### src/rtl/clk_patt_detector.sv
// Clock-pattern detector: checks the CKP, CKN and Track lanes for repeated
// 32-sample toggle / 16-sample low iterations inside a bounded window.
module clk_patt_detector #(
  parameter int ITER_PASS  = 16,
  parameter int WIN_CYCLES = 6144
) (
  input  logic       i_clk,
  input  logic       i_rst,
  input  logic       i_enable,
  input  logic       i_ckp,
  input  logic       i_ckn,
  input  logic       i_track,
  output logic       o_busy,
  output logic       o_done,
  output logic [2:0] o_lane_ok,
  output logic [1:0] o_dbg_state,
  output logic [5:0] o_dbg_lane_state
);

  localparam logic [1:0] S_IDLE   = 2'd0;
  localparam logic [1:0] S_DETECT = 2'd1;
  localparam logic [1:0] S_DONE   = 2'd2;

  localparam logic [1:0] L_IDLE = 2'd0;
  localparam logic [1:0] L_TOG  = 2'd1;
  localparam logic [1:0] L_LOW  = 2'd2;

  localparam int              ITW      = $clog2(ITER_PASS + 1);
  localparam logic [ITW-1:0]  ITER_MAX = ITW'(ITER_PASS);
  localparam logic [12:0]     WIN_LAST = 13'(WIN_CYCLES - 1);
  localparam logic [4:0]      TOG_LAST = 5'd31;
  localparam logic [3:0]      LOW_LAST = 4'd15;

  logic [1:0]  state_q, state_d;
  logic [12:0] win_q;
  logic        in_detect, det_entry, det_exit;
  logic [2:0]  smp;

  logic [1:0]     lst_q [3];
  logic [1:0]     lst_d [3];
  logic [4:0]     tog_q [3];
  logic [4:0]     tog_d [3];
  logic [3:0]     low_q [3];
  logic [3:0]     low_d [3];
  logic [ITW-1:0] it_q  [3];
  logic [ITW-1:0] it_d  [3];
  logic [2:0]     pass_q, pass_d;

  assign smp = {i_track, i_ckn, i_ckp};

  // A session ends on enable drop or window end; both at once is one transition.
  always_comb begin
    state_d = state_q;
    case (state_q)
      S_IDLE:   if (i_enable) state_d = S_DETECT;
      S_DETECT: if (!i_enable || (win_q == WIN_LAST)) state_d = S_DONE;
      S_DONE:   state_d = i_enable ? S_DETECT : S_IDLE;
      default:  state_d = S_IDLE;
    endcase
  end

  assign in_detect = (state_q == S_DETECT);
  assign det_entry = (state_d == S_DETECT) && !in_detect;
  assign det_exit  = in_detect && (state_d == S_DONE);

  // Toggle count parity gives the expected sample: odd count -> expect 0.
  always_comb begin
    for (int l = 0; l < 3; l++) begin
      lst_d[l] = L_IDLE;
      tog_d[l] = '0;
      low_d[l] = '0;
      it_d[l]  = it_q[l];
      if (in_detect) begin
        lst_d[l] = lst_q[l];
        tog_d[l] = tog_q[l];
        low_d[l] = low_q[l];
        case (lst_q[l])
          L_IDLE: begin
            if (smp[l]) begin
              lst_d[l] = L_TOG;
              tog_d[l] = 5'd1;
            end
          end
          L_TOG: begin
            if (smp[l] != tog_q[l][0]) begin
              if (tog_q[l] == TOG_LAST) begin
                lst_d[l] = L_LOW;
                tog_d[l] = '0;
                low_d[l] = '0;
              end else begin
                tog_d[l] = tog_q[l] + 5'd1;
              end
            end else begin
              it_d[l] = '0;
              if (smp[l]) begin
                tog_d[l] = 5'd1;
              end else begin
                lst_d[l] = L_IDLE;
                tog_d[l] = '0;
              end
            end
          end
          L_LOW: begin
            if (!smp[l]) begin
              if (low_q[l] == LOW_LAST) begin
                lst_d[l] = L_IDLE;
                low_d[l] = '0;
                if (it_q[l] != ITER_MAX) it_d[l] = it_q[l] + 1'b1;
              end else begin
                low_d[l] = low_q[l] + 4'd1;
              end
            end else begin
              it_d[l]  = '0;
              lst_d[l] = L_TOG;
              tog_d[l] = 5'd1;
              low_d[l] = '0;
            end
          end
          default: lst_d[l] = L_IDLE;
        endcase
      end
      pass_d[l] = pass_q[l] | (it_d[l] == ITER_MAX);
    end
  end

  always_ff @(posedge i_clk or posedge i_rst) begin
    if (i_rst) begin
      state_q   <= S_IDLE;
      win_q     <= '0;
      pass_q    <= '0;
      o_lane_ok <= '0;
      for (int l = 0; l < 3; l++) begin
        lst_q[l] <= L_IDLE;
        tog_q[l] <= '0;
        low_q[l] <= '0;
        it_q[l]  <= '0;
      end
    end else begin
      state_q <= state_d;
      if (det_entry) begin
        win_q     <= '0;
        pass_q    <= '0;
        o_lane_ok <= '0;
        for (int l = 0; l < 3; l++) begin
          lst_q[l] <= L_IDLE;
          tog_q[l] <= '0;
          low_q[l] <= '0;
          it_q[l]  <= '0;
        end
      end else begin
        if (in_detect && (win_q != WIN_LAST)) win_q <= win_q + 13'd1;
        pass_q <= pass_d;
        // Capture includes a pass earned by the final DETECT sample.
        if (det_exit) o_lane_ok <= pass_d;
        for (int l = 0; l < 3; l++) begin
          lst_q[l] <= lst_d[l];
          tog_q[l] <= tog_d[l];
          low_q[l] <= low_d[l];
          it_q[l]  <= it_d[l];
        end
      end
    end
  end

  assign o_busy           = in_detect;
  assign o_done           = (state_q == S_DONE);
  assign o_dbg_state      = state_q;
  assign o_dbg_lane_state = {lst_q[2], lst_q[1], lst_q[0]};

endmodule

### config.mk
export PLATFORM = ihp-sg13g2
export DESIGN_NAME = clk_patt_detector
export DESIGN_NICKNAME = d
export VERILOG_FILES = /design/src/rtl/clk_patt_detector.sv
export SDC_FILE = /design/constraint.sdc
export NUM_CORES = 1
export LEC_CHECK = 0
export BUFFER_PORTS_ARGS = -buffer_cell sg13g2_buf_2
export CORE_MARGIN = 24
export CORE_UTILIZATION = 65
export CTS_BUF_LIST = sg13g2_buf_4
export DETAILED_ROUTE_END_ITERATION = 7
export PLACE_DENSITY = 0.84
export SLEW_MARGIN = 20
export SYNTH_ARGS = -nofsm -noshare
export SYNTH_HDL_FRONTEND = slang
export SYNTH_SLANG_ARGS = --single-unit
### constraint.sdc
create_clock -name i_clk -period 5.1 [get_ports i_clk]
set_clock_uncertainty 0.2 [all_clocks]
set_input_delay 0 -clock i_clk [delete_from_list [all_inputs] [get_ports i_clk]]
set_output_delay 0 -clock i_clk [all_outputs]
set_load 0.005 [all_outputs]
* Yosys cells after proc, flatten, opt, wreduce, memory -nomap -nowiden
Cells that the tools add are included.
W data, S select, Z words.
** Word-level totals
- Output and inout port bits :: 13
- Bits in registers :: 69
- Input bits :: 6
** Cells by class
- Bitwise logic cells :: 3
- Eq/ne operators :: 54
- Mux-type cells :: 91
- $add $sub $neg :: 10
- Reduce and logical (&&, ||, !) cells :: 24
** Operators with widths (count)
- $mux W5 :: 27
- $mux W4 :: 15
- $ne A5 B5 Y1 const B :: 12
- $pmux W5 S2 :: 6
- $mux W2 :: 23
- $ne A4 B4 Y1 const B :: 9
- $add A5 B1 Y5 const B :: 6
- $eq A5 B5 Y1 const B :: 6
- $mux W15 :: 2
- $mux W13 :: 2
- $pmux W2 S3 :: 4
- $pmux W4 S2 :: 3
- $add A13 B1 Y13 const B :: 1
- $eq A13 B13 Y1 const B :: 1
- $ne A13 B13 Y1 const B :: 1
- $add A4 B1 Y4 const B :: 3
- $eq A4 B4 Y1 const B :: 3
- $mux W12 :: 1
- $ne A4 B1 Y1 const B :: 3
- $ne A4 B2 Y1 const B :: 3
- $ne A4 B3 Y1 const B :: 3
- $reduce_and A4 Y1 :: 3
- $eq A2 B1 Y1 const B :: 5
- $eq A2 B2 Y1 const B :: 5
- 13 further kinds :: 35

* Depth between registers and ports, before layout
Gate-level depths: netlist of run 1.
- Depth in word-level cells :: 10
- Mapped depth :: 9
- Depth with buffers taken out :: 7

* Worst setup path after synthesis of run 1
Ideal clock, no wire load.
- Path type :: flip-flop to flip-flop
- From :: register low_q[4] (netlist name)
- To :: register o_lane_ok[1]
- Path slack :: 3.628 ns
- Data arrival time :: 1.144 ns
- Clock period less this slack :: 1.472 ns
- Required time :: 4.773 ns
- Stages on the path, launching flop included :: 10
- Cell sequence :: dfrbpq_1 > buf_16 > and4_1 > buf_8 > and2_2 > buf_8 > a21oi_2 > or3_1 > or4_1 > a22oi_1
** Between the ends
- Word-level cells in the longest chain between the ends :: 9
** RTL lines
- start, declared :: RTL line 43 : logic [3:0] low_q [3];
- start signal, assigned by index :: RTL line 158 : low_q[l] <= low_d[l];
- $eq A4 B4 Y1 :: RTL line 105 : if (low_q[l] == LOW_LAST) begin
- $mux W5 :: RTL line 105
- $mux W5 :: RTL line 104 : if (!smp[l]) begin
- $pmux W5 S2 :: RTL line 77 : case (lst_q[l])
- $mux W5 :: RTL line 73 : if (in_detect) begin
- $eq A5 B5 Y1 :: RTL line 122 : pass_d[l] = pass_q[l] | (it_d[l] == ITER_MAX);
- $or A1 B1 Y1 :: RTL line 122
- $mux W3 :: RTL line 154 : if (det_exit) o_lane_ok <= pass_d;
- $mux W3 :: RTL line 140 : if (det_entry) begin
- end signal, assigned :: RTL line 154
- end, declared :: RTL line 15 : output logic [2:0] o_lane_ok,
Every way passes these cells. The select of a mux whose other input is x is not followed.
A chain may end at the register's enable or synchronous reset.

* Worst setup path in the final report of run 1
- From :: register state_q[0], in the netlist o_dbg_state[0]
- To :: register win_q[5]
** Between the ends
- Word-level cells in the longest chain between the ends :: 5
** RTL lines
- start, declared :: RTL line 34 : logic [1:0] state_q, state_d;
- start signal, assigned :: RTL line 139 : state_q <= state_d;
- $eq A2 B2 Y1, or another cell as far along :: RTL line 54 : case (state_q)
- $pmux W2 S3 :: RTL line 54
- $eq A2 B1 Y1 :: RTL line 63 : assign det_entry = (state_d == S_DETECT) && !in_detect;
- $logic_and A1 B1 Y1 :: RTL line 63
- $mux W13 or $reduce_bool A2 Y1 (tied branches)
- end signal, assigned :: RTL line 151 : if (in_detect && (win_q != WIN_LAST)) win_q <= win_q + 13'd1;
- end, declared :: RTL line 35 : logic [12:0] win_q;
Several ways; a longest one is shown, not always the timed one.

==> impl_metrics.toml, run 1 <==
[run_status]
status = "complete, but fails checks"
violations = "fanout limit"

[worst_setup_path]
crit_type = "reg -> reg"
cp_top_family = "buffers and inverters"
cp-start-kind = "register"
crit_fanout = 8
end_kind = "register"
critical-path-slowest-cell = "dfrbpq_1"
worstPathRequired_ns = 5.07
worstPathArrival_ns = 1.69
path_cells = "nand2b_2 > buf_1 > buf_1 > nor2_1 > buf_1 > nand4_1 > xor2_1 > nor2_1"
cp_num_buf_inv = 3
slowest_delay_ns = 0.25
cpMostUsedCell = "buf_1"

[yosys]
ys_warn_count = 1
synth_largest_area_cell = "dfrbpq_1"
synth_top_area_share_pct = 42.44
syn-instance-count = 522
avgSynthCellArea_um2 = 15.26
seq_area_frac_synth_pct = 42.44
syn_nets = 528
ys_types = 41
synth-seq-cells = 69
yosys-top-cells-area = "dfrbpq_1, o21ai_1, a21oi_1, nor2_1, nand2_1"
synth_area_um2 = 7965

[min_path]
hp-class = "reg -> reg"

[pwr]
p_per_area_nw_per_um2 = 139.8
p_leak_nw = 267.5
peakVddDrop_mv = 1.259

[clock_tree]
cts-root-buf = "buf_4"
cts_buffer_depth = 2
path_clk_slew_ns = 0.04
h-tree-depth = 4
clock_latency_ns = 0.29
clock-sinks = 69
cts_tree = "built"
ctsResizeCount = 0
cts_buffers = 17

[sta]
rsz0062_at_grt = "no"
fmax_mhz = 579.2
fin_setup_tns_ns = 0
drv_fanout = 1
slew_violations = 0
setup_viol = 0
period_share_pct = 33.85
relSlewSlack_pct = 85.08
tightest_slew_ns = 0.3742
hold_viol = 0
finalCriticalPeriod_ns = 1.726

[floorplanning]
row_count = 28
die_x_um = 158.7
n_tap_cell = 0
die_y_um = 158.7
start_util_pct = 68.17
coreArea_um2 = 11680
io_pins = 19
dieArea_um2 = 25190

[routing]
ant_nets = 0
viasPerCell = 6.768
first_pass_iters = 4
vias = 3770
wl_per_cell_um = 22.93
routed_wl_um = 12770
drt_iter0_drc = 299
drc = 0

[grt]
track_usage_pct = 7.063
grt_pass1_wl_um = 21460
grt_max_degree = 17
grt_pass1_vias = 3618
antenna_found_initial = 0
grt_overflow_total = 0

[placed_design]
io_buffers = 18
dp_hpwl_um = 9363
gp_congestion = 0.4653

[cells_and_area]
layout.nets = 554
drive_gt1_share_pct = 9.695
area_growth_pct = 0.7973
nFillCells = 549
n_antenna_cell = 0
fin_util_pct = 68.71

[flow_run]
maxCapViolCount = 0
[metal layers]
metal | GRT usage, % | wire length (µm) | vias to the layer above
Metal1 | - | - | 1916
Metal2 | 18.56 | 6770 | 1738
Metal3 | 10.49 | 5365 | 116
Metal4 | 0.1225 | 634 | 0
Metal5 | 0 | 0 | -
[synth_stat cells]
| cell | count |
|---|---|
| nor2_1 | 43 |
| or3_1 | 2 |
| a21oi_1 | 40 |
| nor4_1 | 5 |
| a221oi_1 | 7 |
| inv_2 | 1 |
| buf_4 | 12 |
| buf_8 | 11 |
| buf_2 | 16 |
| and2_2 | 1 |
| mux2_1 | 7 |
| nor2b_1 | 13 |
| buf_1 | 10 |
| and4_2 | 1 |
| a21o_1 | 10 |
| nand2b_1 | 9 |
| a21o_2 | 1 |
| nand4_1 | 13 |
| nand2_1 | 41 |
| nor2_2 | 5 |
| a22oi_1 | 8 |
| xnor2_1 | 6 |
| xor2_1 | 8 |
| nand2b_2 | 1 |
| nor3_2 | 1 |
| nor4_2 | 1 |
| or4_1 | 2 |
| dfrbpq_1 | 69 |
| o21ai_1 | 65 |
| nand3b_1 | 8 |
| buf_16 | 2 |
| and3_1 | 6 |
| nand3_1 | 28 |
| nor3_1 | 17 |
| or2_1 | 6 |
| and2_1 | 12 |
| nand2_2 | 3 |
| inv_1 | 22 |
| nor2b_2 | 2 |
| and4_1 | 5 |
| a21oi_2 | 2 |
[cell type report]
type                    instances  area [µm²]  area share (%)
multi-input cells             379        3716           46.28
flip-flops and latches         69        3380           42.10
repair buffers                 58       499.0           6.215
clock buffers                  17       246.8           3.073
inverters                      23       127.0           1.582
clock inverters                11       59.88          0.7458
[final timing paths]
check	from	depth (start not counted)	slack [ns]	to
setup / recovery	o_dbg_state[0]$_DFF_PP0_	8	3.37	win_q[5]$_DFFE_PP0P_
hold / removal	pass_q[2]$_DFF_PP0_	2	0.09	pass_q[2]$_DFF_PP0_
setup reg to reg	o_dbg_state[0]$_DFF_PP0_	8	3.37	win_q[5]$_DFFE_PP0P_
hold reg to reg	pass_q[2]$_DFF_PP0_	2	0.09	pass_q[2]$_DFF_PP0_
max in group asynchronous	i_rst	6	3.73	it_q[0]$_DFF_PP0_
min in group asynchronous	i_rst	3	0.27	tog_q[14]$_DFFE_PP0P_
[cells by family after synthesis]
family,Yosys count,share of synthesized area [%]
compound gates,133,16.47
xor+xnor,14,2.551
buf+inv,74,10.91
flops,69,42.44
mux,7,1.595
simple gates,225,26.04
[layout by cell type (no fill, tap or decap), drive strengths merged]
| cell type | count |
|---|---|
| a21o | 11 |
| a21oi | 42 |
| a221oi | 7 |
| a22oi | 8 |
| and2 | 13 |
| and3 | 6 |
| and4 | 6 |
| buf | 70 |
| dfrbpq | 69 |
| dlygate4sd3 | 5 |
| inv | 34 |
| mux2 | 7 |
| nand2 | 44 |
| nand2b | 10 |
| nand3 | 28 |
| nand3b | 8 |
| nand4 | 13 |
| nor2 | 48 |
| nor2b | 15 |
| nor3 | 18 |
| nor4 | 6 |
| o21ai | 65 |
| or2 | 6 |
| or3 | 2 |
| or4 | 2 |
| xnor2 | 6 |
| xor2 | 8 |
[registers in the layout, indices dropped and copies added (netlist names)]
register,cells
o_dbg_lane_state,6
pass_q,3
tog_q,15
o_lane_ok,3
o_dbg_state,2
low_q,12
win_q,13
it_q,15
[power breakdown]
part	switching (W)	total [W]	internal (W)
logic	0.0000632	0.000102	0.0000385
registers	0.0000115	0.000761	0.000750
clock network	0.000132	0.000259	0.000128
total	0.000206	0.00112	0.000916
[worst reg2reg max path, stage by stage (launching register included)]
cell      delay (ns)
dfrbpq_1        0.25
nand2b_2        0.08
buf_1           0.16
buf_1           0.18
nor2_1          0.21
buf_1           0.19
nand4_1         0.16
xor2_1          0.13
nor2_1          0.05
[through the flow]
step                std cells  setup WS (ns)  hold slack (ns)  cell area (µm²)  total power [W]
floorplan                 522          3.488         -0.09482             7965        0.0008553
global placement          524          3.512        0.0008581             7640        0.0008657
detailed placement        524          3.425          0.01754             7640        0.0008691
CTS                       557          3.384          0.09106             8029         0.001130
global route              557          3.235          0.09998             8029         0.001169
finish                    557          3.374          0.09065             8029         0.001123
[what timing repair did]
item,4_1_cts,5_1_grt
hold buffers,5,0
hold endpoints to repair,44,0
setup buffers,0,0
setup endpoints to repair,0,0
Power figures use the tool's default switching activity.
==> run 2, diff against run 1 <==
--- a/config.mk
+++ b/config.mk
@@ -7,10 +7,10 @@
 export LEC_CHECK = 0
 export BUFFER_PORTS_ARGS = -buffer_cell sg13g2_buf_2
 export CORE_MARGIN = 24
-export CORE_UTILIZATION = 65
+export CORE_UTILIZATION = 63
 export CTS_BUF_LIST = sg13g2_buf_4
 export DETAILED_ROUTE_END_ITERATION = 7
-export PLACE_DENSITY = 0.84
+export PLACE_DENSITY = 0.81
 export SLEW_MARGIN = 20
 export SYNTH_ARGS = -nofsm -noshare
 export SYNTH_HDL_FRONTEND = slang
==> constraint.sdc (replaced) <==
create_clock -name i_clk -period 1.7 [get_ports i_clk]
set_clock_uncertainty 0.2 [all_clocks]
set_input_delay 0 -clock i_clk [delete_from_list [all_inputs] [get_ports i_clk]]
set_output_delay 0 -clock i_clk [all_outputs]
set_load 0.005 [all_outputs]
==> impl_metrics.toml, run 2 (same netlist as run 1, synthesis figures left out) <==
[run_status]
status = "complete, but fails checks"
violations = "fanout limit"

[worst_setup_path]
cpMostUsedCell = "buf_1"
startpoint = "o_dbg_state[0]$_DFF_PP0_"
crit-reg2reg-launch = "o_dbg_state[0]$_DFF_PP0_"
endpoint = "low_q[11]$_DFFE_PP0P_"
cp_top_family = "compound AO/OA/AOI/OAI gates"
cp_num_buf_inv = 2
cp-start-kind = "register"
crit_fanout = 8
slowest_delay_ns = 0.31
end_kind = "register"
reg2reg_depth = 7
path_cells = "nand2b_2 > buf_1 > buf_1 > a221oi_1 > nor3_1 > a21oi_1 > o21ai_1"
critical-path-slowest-cell = "a221oi_1"
crit_type = "reg -> reg"
path_depth = 7
worstPathArrival_ns = 1.55
worstPathRequired_ns = 1.66
ff2ff_setup_slack_ns = 0.11
r2r_end = "low_q[11]$_DFFE_PP0P_"

[sta]
worst_hold_slack_ns = 0.1011
rsz0062_at_grt = "no"
period_share_pct = 93.53
hold_viol = 0
finalCriticalPeriod_ns = 1.590
fmax_mhz = 628.9
slew_violations = 0
tightest_slew_ns = 0.4013
relSlewSlack_pct = 83.99
fin_setup_tns_ns = 0
setup_viol = 0
drv_fanout = 1

[routing]
viasPerCell = 6.576
drc = 0
ant_nets = 0
drt_iter0_drc = 276
routed_wl_um = 12670
first_pass_iters = 4
wl_per_cell_um = 22.31
vias = 3735

[grt]
track_usage_pct = 7.007
grt_pass1_vias = 3721
antenna_found_initial = 0
grt_pass1_wl_um = 21770
grt_overflow_total = 0
grt_max_degree = 17

[clock_tree]
cts-root-buf = "buf_4"
ctsResizeCount = 0
cts_tree = "built"
clock-sinks = 69
path_clk_slew_ns = 0.04
clock_latency_ns = 0.28
h-tree-depth = 4
cts_buffer_depth = 2
cts_buffers = 17

[floorplanning]
row_count = 29
coreArea_um2 = 12310
io_pins = 19
die_y_um = 160.4
n_tap_cell = 0
die_x_um = 160.4
start_util_pct = 64.69
dieArea_um2 = 25740

[min_path]
hp-class = "reg -> reg"
hp-start = "pass_q[2]$_DFF_PP0_"

[placed_design]
gp_congestion = 0.4894
io_buffers = 18
dp_hpwl_um = 9555

[pwr]
p_leak_nw = 299.8
p_per_area_nw_per_um2 = 416.0
peakVddDrop_mv = 3.907

[cells_and_area]
most-common-layout-cells = "dfrbpq_1, o21ai_1, nor2_1, buf_1, nand2_1"
fin_util_pct = 65.92
n_antenna_cell = 0
area_growth_pct = 1.891
layout.nets = 565
final_common_cell = "dfrbpq_1"
reg.largest.list = "it_q (15), tog_q (15), win_q (13)"
drive_gt1_share_pct = 10.21

[flow_run]
maxCapViolCount = 0
run 2: changes by cell type in the layout (fill, tap and decap cells not counted):
cell | before | now
buf_1 | 35 | 42
buf_2 | 18 | 22
run 2: per-layer routing:
layer	share of wire, %	track usage, %	vias to the layer above	wire length (µm)
Metal1	-	-	1938	-
Metal2	54	18.51	1698	6890
Metal3	42	10.39	96	5282
Metal4	3.5	0.05225	3	448
Metal5	0.39	0	-	49
run 2: area by class of cell:
cell class,instances,area (µm²)
Timing Repair Buffer,69,586.1
Fill cell,617,4197
Multi-Input combinational cell,379,3716
Clock buffer,17,246.8
Clock inverter,11,59.88
Inverter,23,127.0
Sequential cell,69,3380
run 2: worst min-delay path by stage:
stage	endpoint	slack, ns	cells after the start
after CTS	o_dbg_state[0]$_DFF_PP0_	0.1	4
final	pass_q[2]$_DFF_PP0_	0.10	2
after global placement	o_dbg_state[0]$_DFF_PP0_	-0.002	3
after floorplan	o_dbg_state[0]$_DFF_PP0_	-0.09	2
after detailed placement	o_dbg_state[0]$_DFF_PP0_	0.002	3
after global routing	o_dbg_state[0]$_DFF_PP0_	0.08	4
run 2: stage by stage:
stage	area (µm²)	setup slack (ns)	power [W]	instances
detailed placement	7728	0.1362	0.002617	535
finish	8116	0.1100	0.003376	568
CTS	8116	0.1316	0.003401	568
floorplan	7965	0.08778	0.002566	522
global placement	7728	0.2309	0.002605	535
global route	8116	0.01135	0.003505	568
run 2: where the power goes:
part / switching [W] / internal (W) / total (W)
logic: 0.000191 / 0.000121 / 0.000312
clock network: 0.000394 / 0.000383 / 0.000778
registers: 0.0000370 / 0.00225 / 0.00229
run 2: what timing repair did:
action,CTS,global route
setup endpoints to repair,0,0
hold buffers,5,0
hold endpoints to repair,58,0
setup buffers,0,0
run 2: worst register-to-register path, stage by stage (launching register included):
cell and delay (ns):
dfrbpq_1 0.24, nand2b_2 0.09, buf_1 0.15, buf_1 0.19
a221oi_1 0.31, nor3_1 0.12, a21oi_1 0.10, o21ai_1 0.07
==> run 3, diff against run 2 <==
--- a/config.mk
+++ b/config.mk
@@ -7,10 +7,10 @@
 export LEC_CHECK = 0
 export BUFFER_PORTS_ARGS = -buffer_cell sg13g2_buf_2
 export CORE_MARGIN = 24
-export CORE_UTILIZATION = 63
+export CORE_UTILIZATION = 57
 export CTS_BUF_LIST = sg13g2_buf_4
 export DETAILED_ROUTE_END_ITERATION = 7
-export PLACE_DENSITY = 0.81
+export PLACE_DENSITY = 0.78
 export SLEW_MARGIN = 20
 export SYNTH_ARGS = -nofsm -noshare
 export SYNTH_HDL_FRONTEND = slang
==> constraint.sdc (replaced) <==
create_clock -name i_clk -period 1.36 [get_ports i_clk]
set_clock_uncertainty 0.2 [all_clocks]
set_input_delay 0 -clock i_clk [delete_from_list [all_inputs] [get_ports i_clk]]
set_output_delay 0 -clock i_clk [all_outputs]
set_load 0.005 [all_outputs]
==> impl_metrics.toml, run 3 (same netlist as run 1, synthesis figures left out) <==
[worst_setup_path]
worstPathArrival_ns = 1.34
reg2reg_depth = 7
crit_fanout = 6
slowest_delay_ns = 0.36
end_kind = "register"
path_depth = 9
cp_top_family = "buffers and inverters"
cp-start-kind = "primary input"
critical-path-slowest-cell = "dlygate4sd3_1"
path_cells = "dlygate4sd3_1 > buf_2 > xnor2_1 > buf_2 > nor3_2 > a221oi_1 > or3_1 > or4_1 > a22oi_1"
worstPathRequired_ns = 1.32
cp_num_buf_inv = 3
cpMostUsedCell = "buf_2"
crit_type = "in -> reg"

[sta]
fin_setup_tns_ns = -0.03325
finalCriticalPeriod_ns = 1.383
rsz0062_at_grt = "yes"
slew_violations = 0
setup_viol = 3
tightest_slew_ns = 0.2275
drv_fanout = 1
period_share_pct = 101.7
finalWorstSetupSlack_ns = -0.02329
relSlewSlack_pct = 90.93
fmax_mhz = 722.9
hold_viol = 0
worst_hold_slack_ns = 0.09301

[cells_and_area]
nFillCells = 647
most-common-layout-cells = "buf_1, o21ai_1, dfrbpq_1, nor2_1, buf_2"
area_growth_pct = 12.16
stdcell_count = 648
drive_gt1_share_pct = 17.44
final_common_cell = "buf_1"
reg.largest.list = "it_q (15), tog_q (15), win_q (13)"
layout.nets = 645
fin_area_um2 = 8934
n_antenna_cell = 0

[routing]
drt_iter0_drc = 218
wl_per_cell_um = 21.16
vias = 4100
drc = 0
routed_wl_um = 13710
dr_wl_metal4_um = 733
ant_nets = 0
metal2_length_um = 7289
viasPerCell = 6.327
first_pass_iters = 5
routed-wl-metal3_um = 5685

[placed_design]
io_buffers = 18
dp_cells = 593
dp_hpwl_um = 10030
gp_congestion = 0.4970
post_dp_cell_area_um2 = 8196
dpl_worst_slack_ns = -0.01744

[pwr]
p_leak_nw = 330.3
p_per_area_nw_per_um2 = 483.9
peakVddDrop_mv = 5.082

[clock_tree]
cts-root-buf = "buf_4"
cts_buffer_depth = 2
clock-sinks = 69
h-tree-depth = 4
path_clk_slew_ns = 0.04
clock_latency_ns = 0.29
cts_tree = "built"
cts_buffers = 17

[run_status]
status = "complete, but fails checks"
violations = "fanout limit, setup timing"

[grt]
grt_pass1_vias = 3787
grt_max_degree = 17
antenna_found_initial = 0
grt_pass1_wl_um = 22130
track_usage_pct = 6.556
grt_overflow_total = 0

[min_path]
hold_depth = 4
hp-class = "in -> reg"

[floorplanning]
io_pins = 19
coreArea_um2 = 13390
dieArea_um2 = 27630
die_x_um = 166.2
n_tap_cell = 0
start_util_pct = 59.49
row_count = 30
die_y_um = 166.2

[flow_run]
maxCapViolCount = 0
[run 3: cell count changes in the layout (fill, tap and decap cells not counted), sizes merged]
| cell | previous run | this run |
|---|---|---|
| buf | 81 | 161 |
[run 3: power by group]
| group | total [W] | switching [W] | internal (W) |
|---|---|---|---|
| clock | 0.000978 | 0.000499 | 0.000479 |
| sequential | 0.00285 | 0.0000341 | 0.00282 |
| combinational | 0.000493 | 0.000280 | 0.000212 |
| total | 0.00432 | 0.000813 | 0.00351 |
[run 3: area by class of cell]
| class | instances | area [µm²] | area share, % |
|---|---|---|---|
| inverters | 23 | 132.5 | 1.483 |
| clock inverters | 11 | 59.88 | 0.6702 |
| repair buffers | 149 | 1297 | 14.52 |
| multi-input cells | 379 | 3799 | 42.53 |
| clock buffers | 17 | 246.8 | 2.762 |
| flip-flops and latches | 69 | 3398 | 38.04 |
[run 3: routing by layer]
| layer | part of all wire (%) | global-route usage [%] |
|---|---|---|
| Metal4 | 5.3 | 0.1117 |
| Metal3 | 41 | 9.746 |
| Metal5 | 0 | 0 |
| Metal2 | 53 | 17.22 |
[run 3: metrics by stage]
step | utilization [%] | power [W]
finish | 66.72 | 0.004323
global route | 66.72 | 0.004475
CTS | 64.51 | 0.004298
detailed placement | 61.21 | 0.003311
global placement | 61.21 | 0.003295
floorplan | - | 0.003204
[run 3: path summary, 6_finish.rpt]
path | endpoint | from | slack, ns
max | o_lane_ok[1]$_DFFE_PP0P_ | i_ckn | -0.02
min | o_dbg_state[0]$_DFF_PP0_ | i_enable | 0.09
max reg2reg | o_lane_ok[1]$_DFFE_PP0P_ | tog_q[5]$_DFFE_PP0P_ | -0.02
min reg2reg | pass_q[2]$_DFF_PP0_ | pass_q[2]$_DFF_PP0_ | 0.10
max in group asynchronous | low_q[7]$_DFFE_PP0P_ | i_rst | 0.37
min in group asynchronous | it_q[0]$_DFF_PP0_ | i_rst | 0.15
[run 3: what timing repair did]
action	CTS	global route
cloned	0	0
hold buffers	5	0
resized for setup	8	44
endpoints found under the hold margin	53	0
setup endpoints to repair	8	44
setup buffers	2	20
pin swaps	2	34
[run 3: worst register-to-register path, stage by stage, from the launching register on]
cell	delay, ns
dfrbpq_2	0.19
xnor2_1	0.13
buf_2	0.12
nor3_2	0.12
a221oi_1	0.06
or3_1	0.15
or4_1	0.20
a22oi_1	0.07
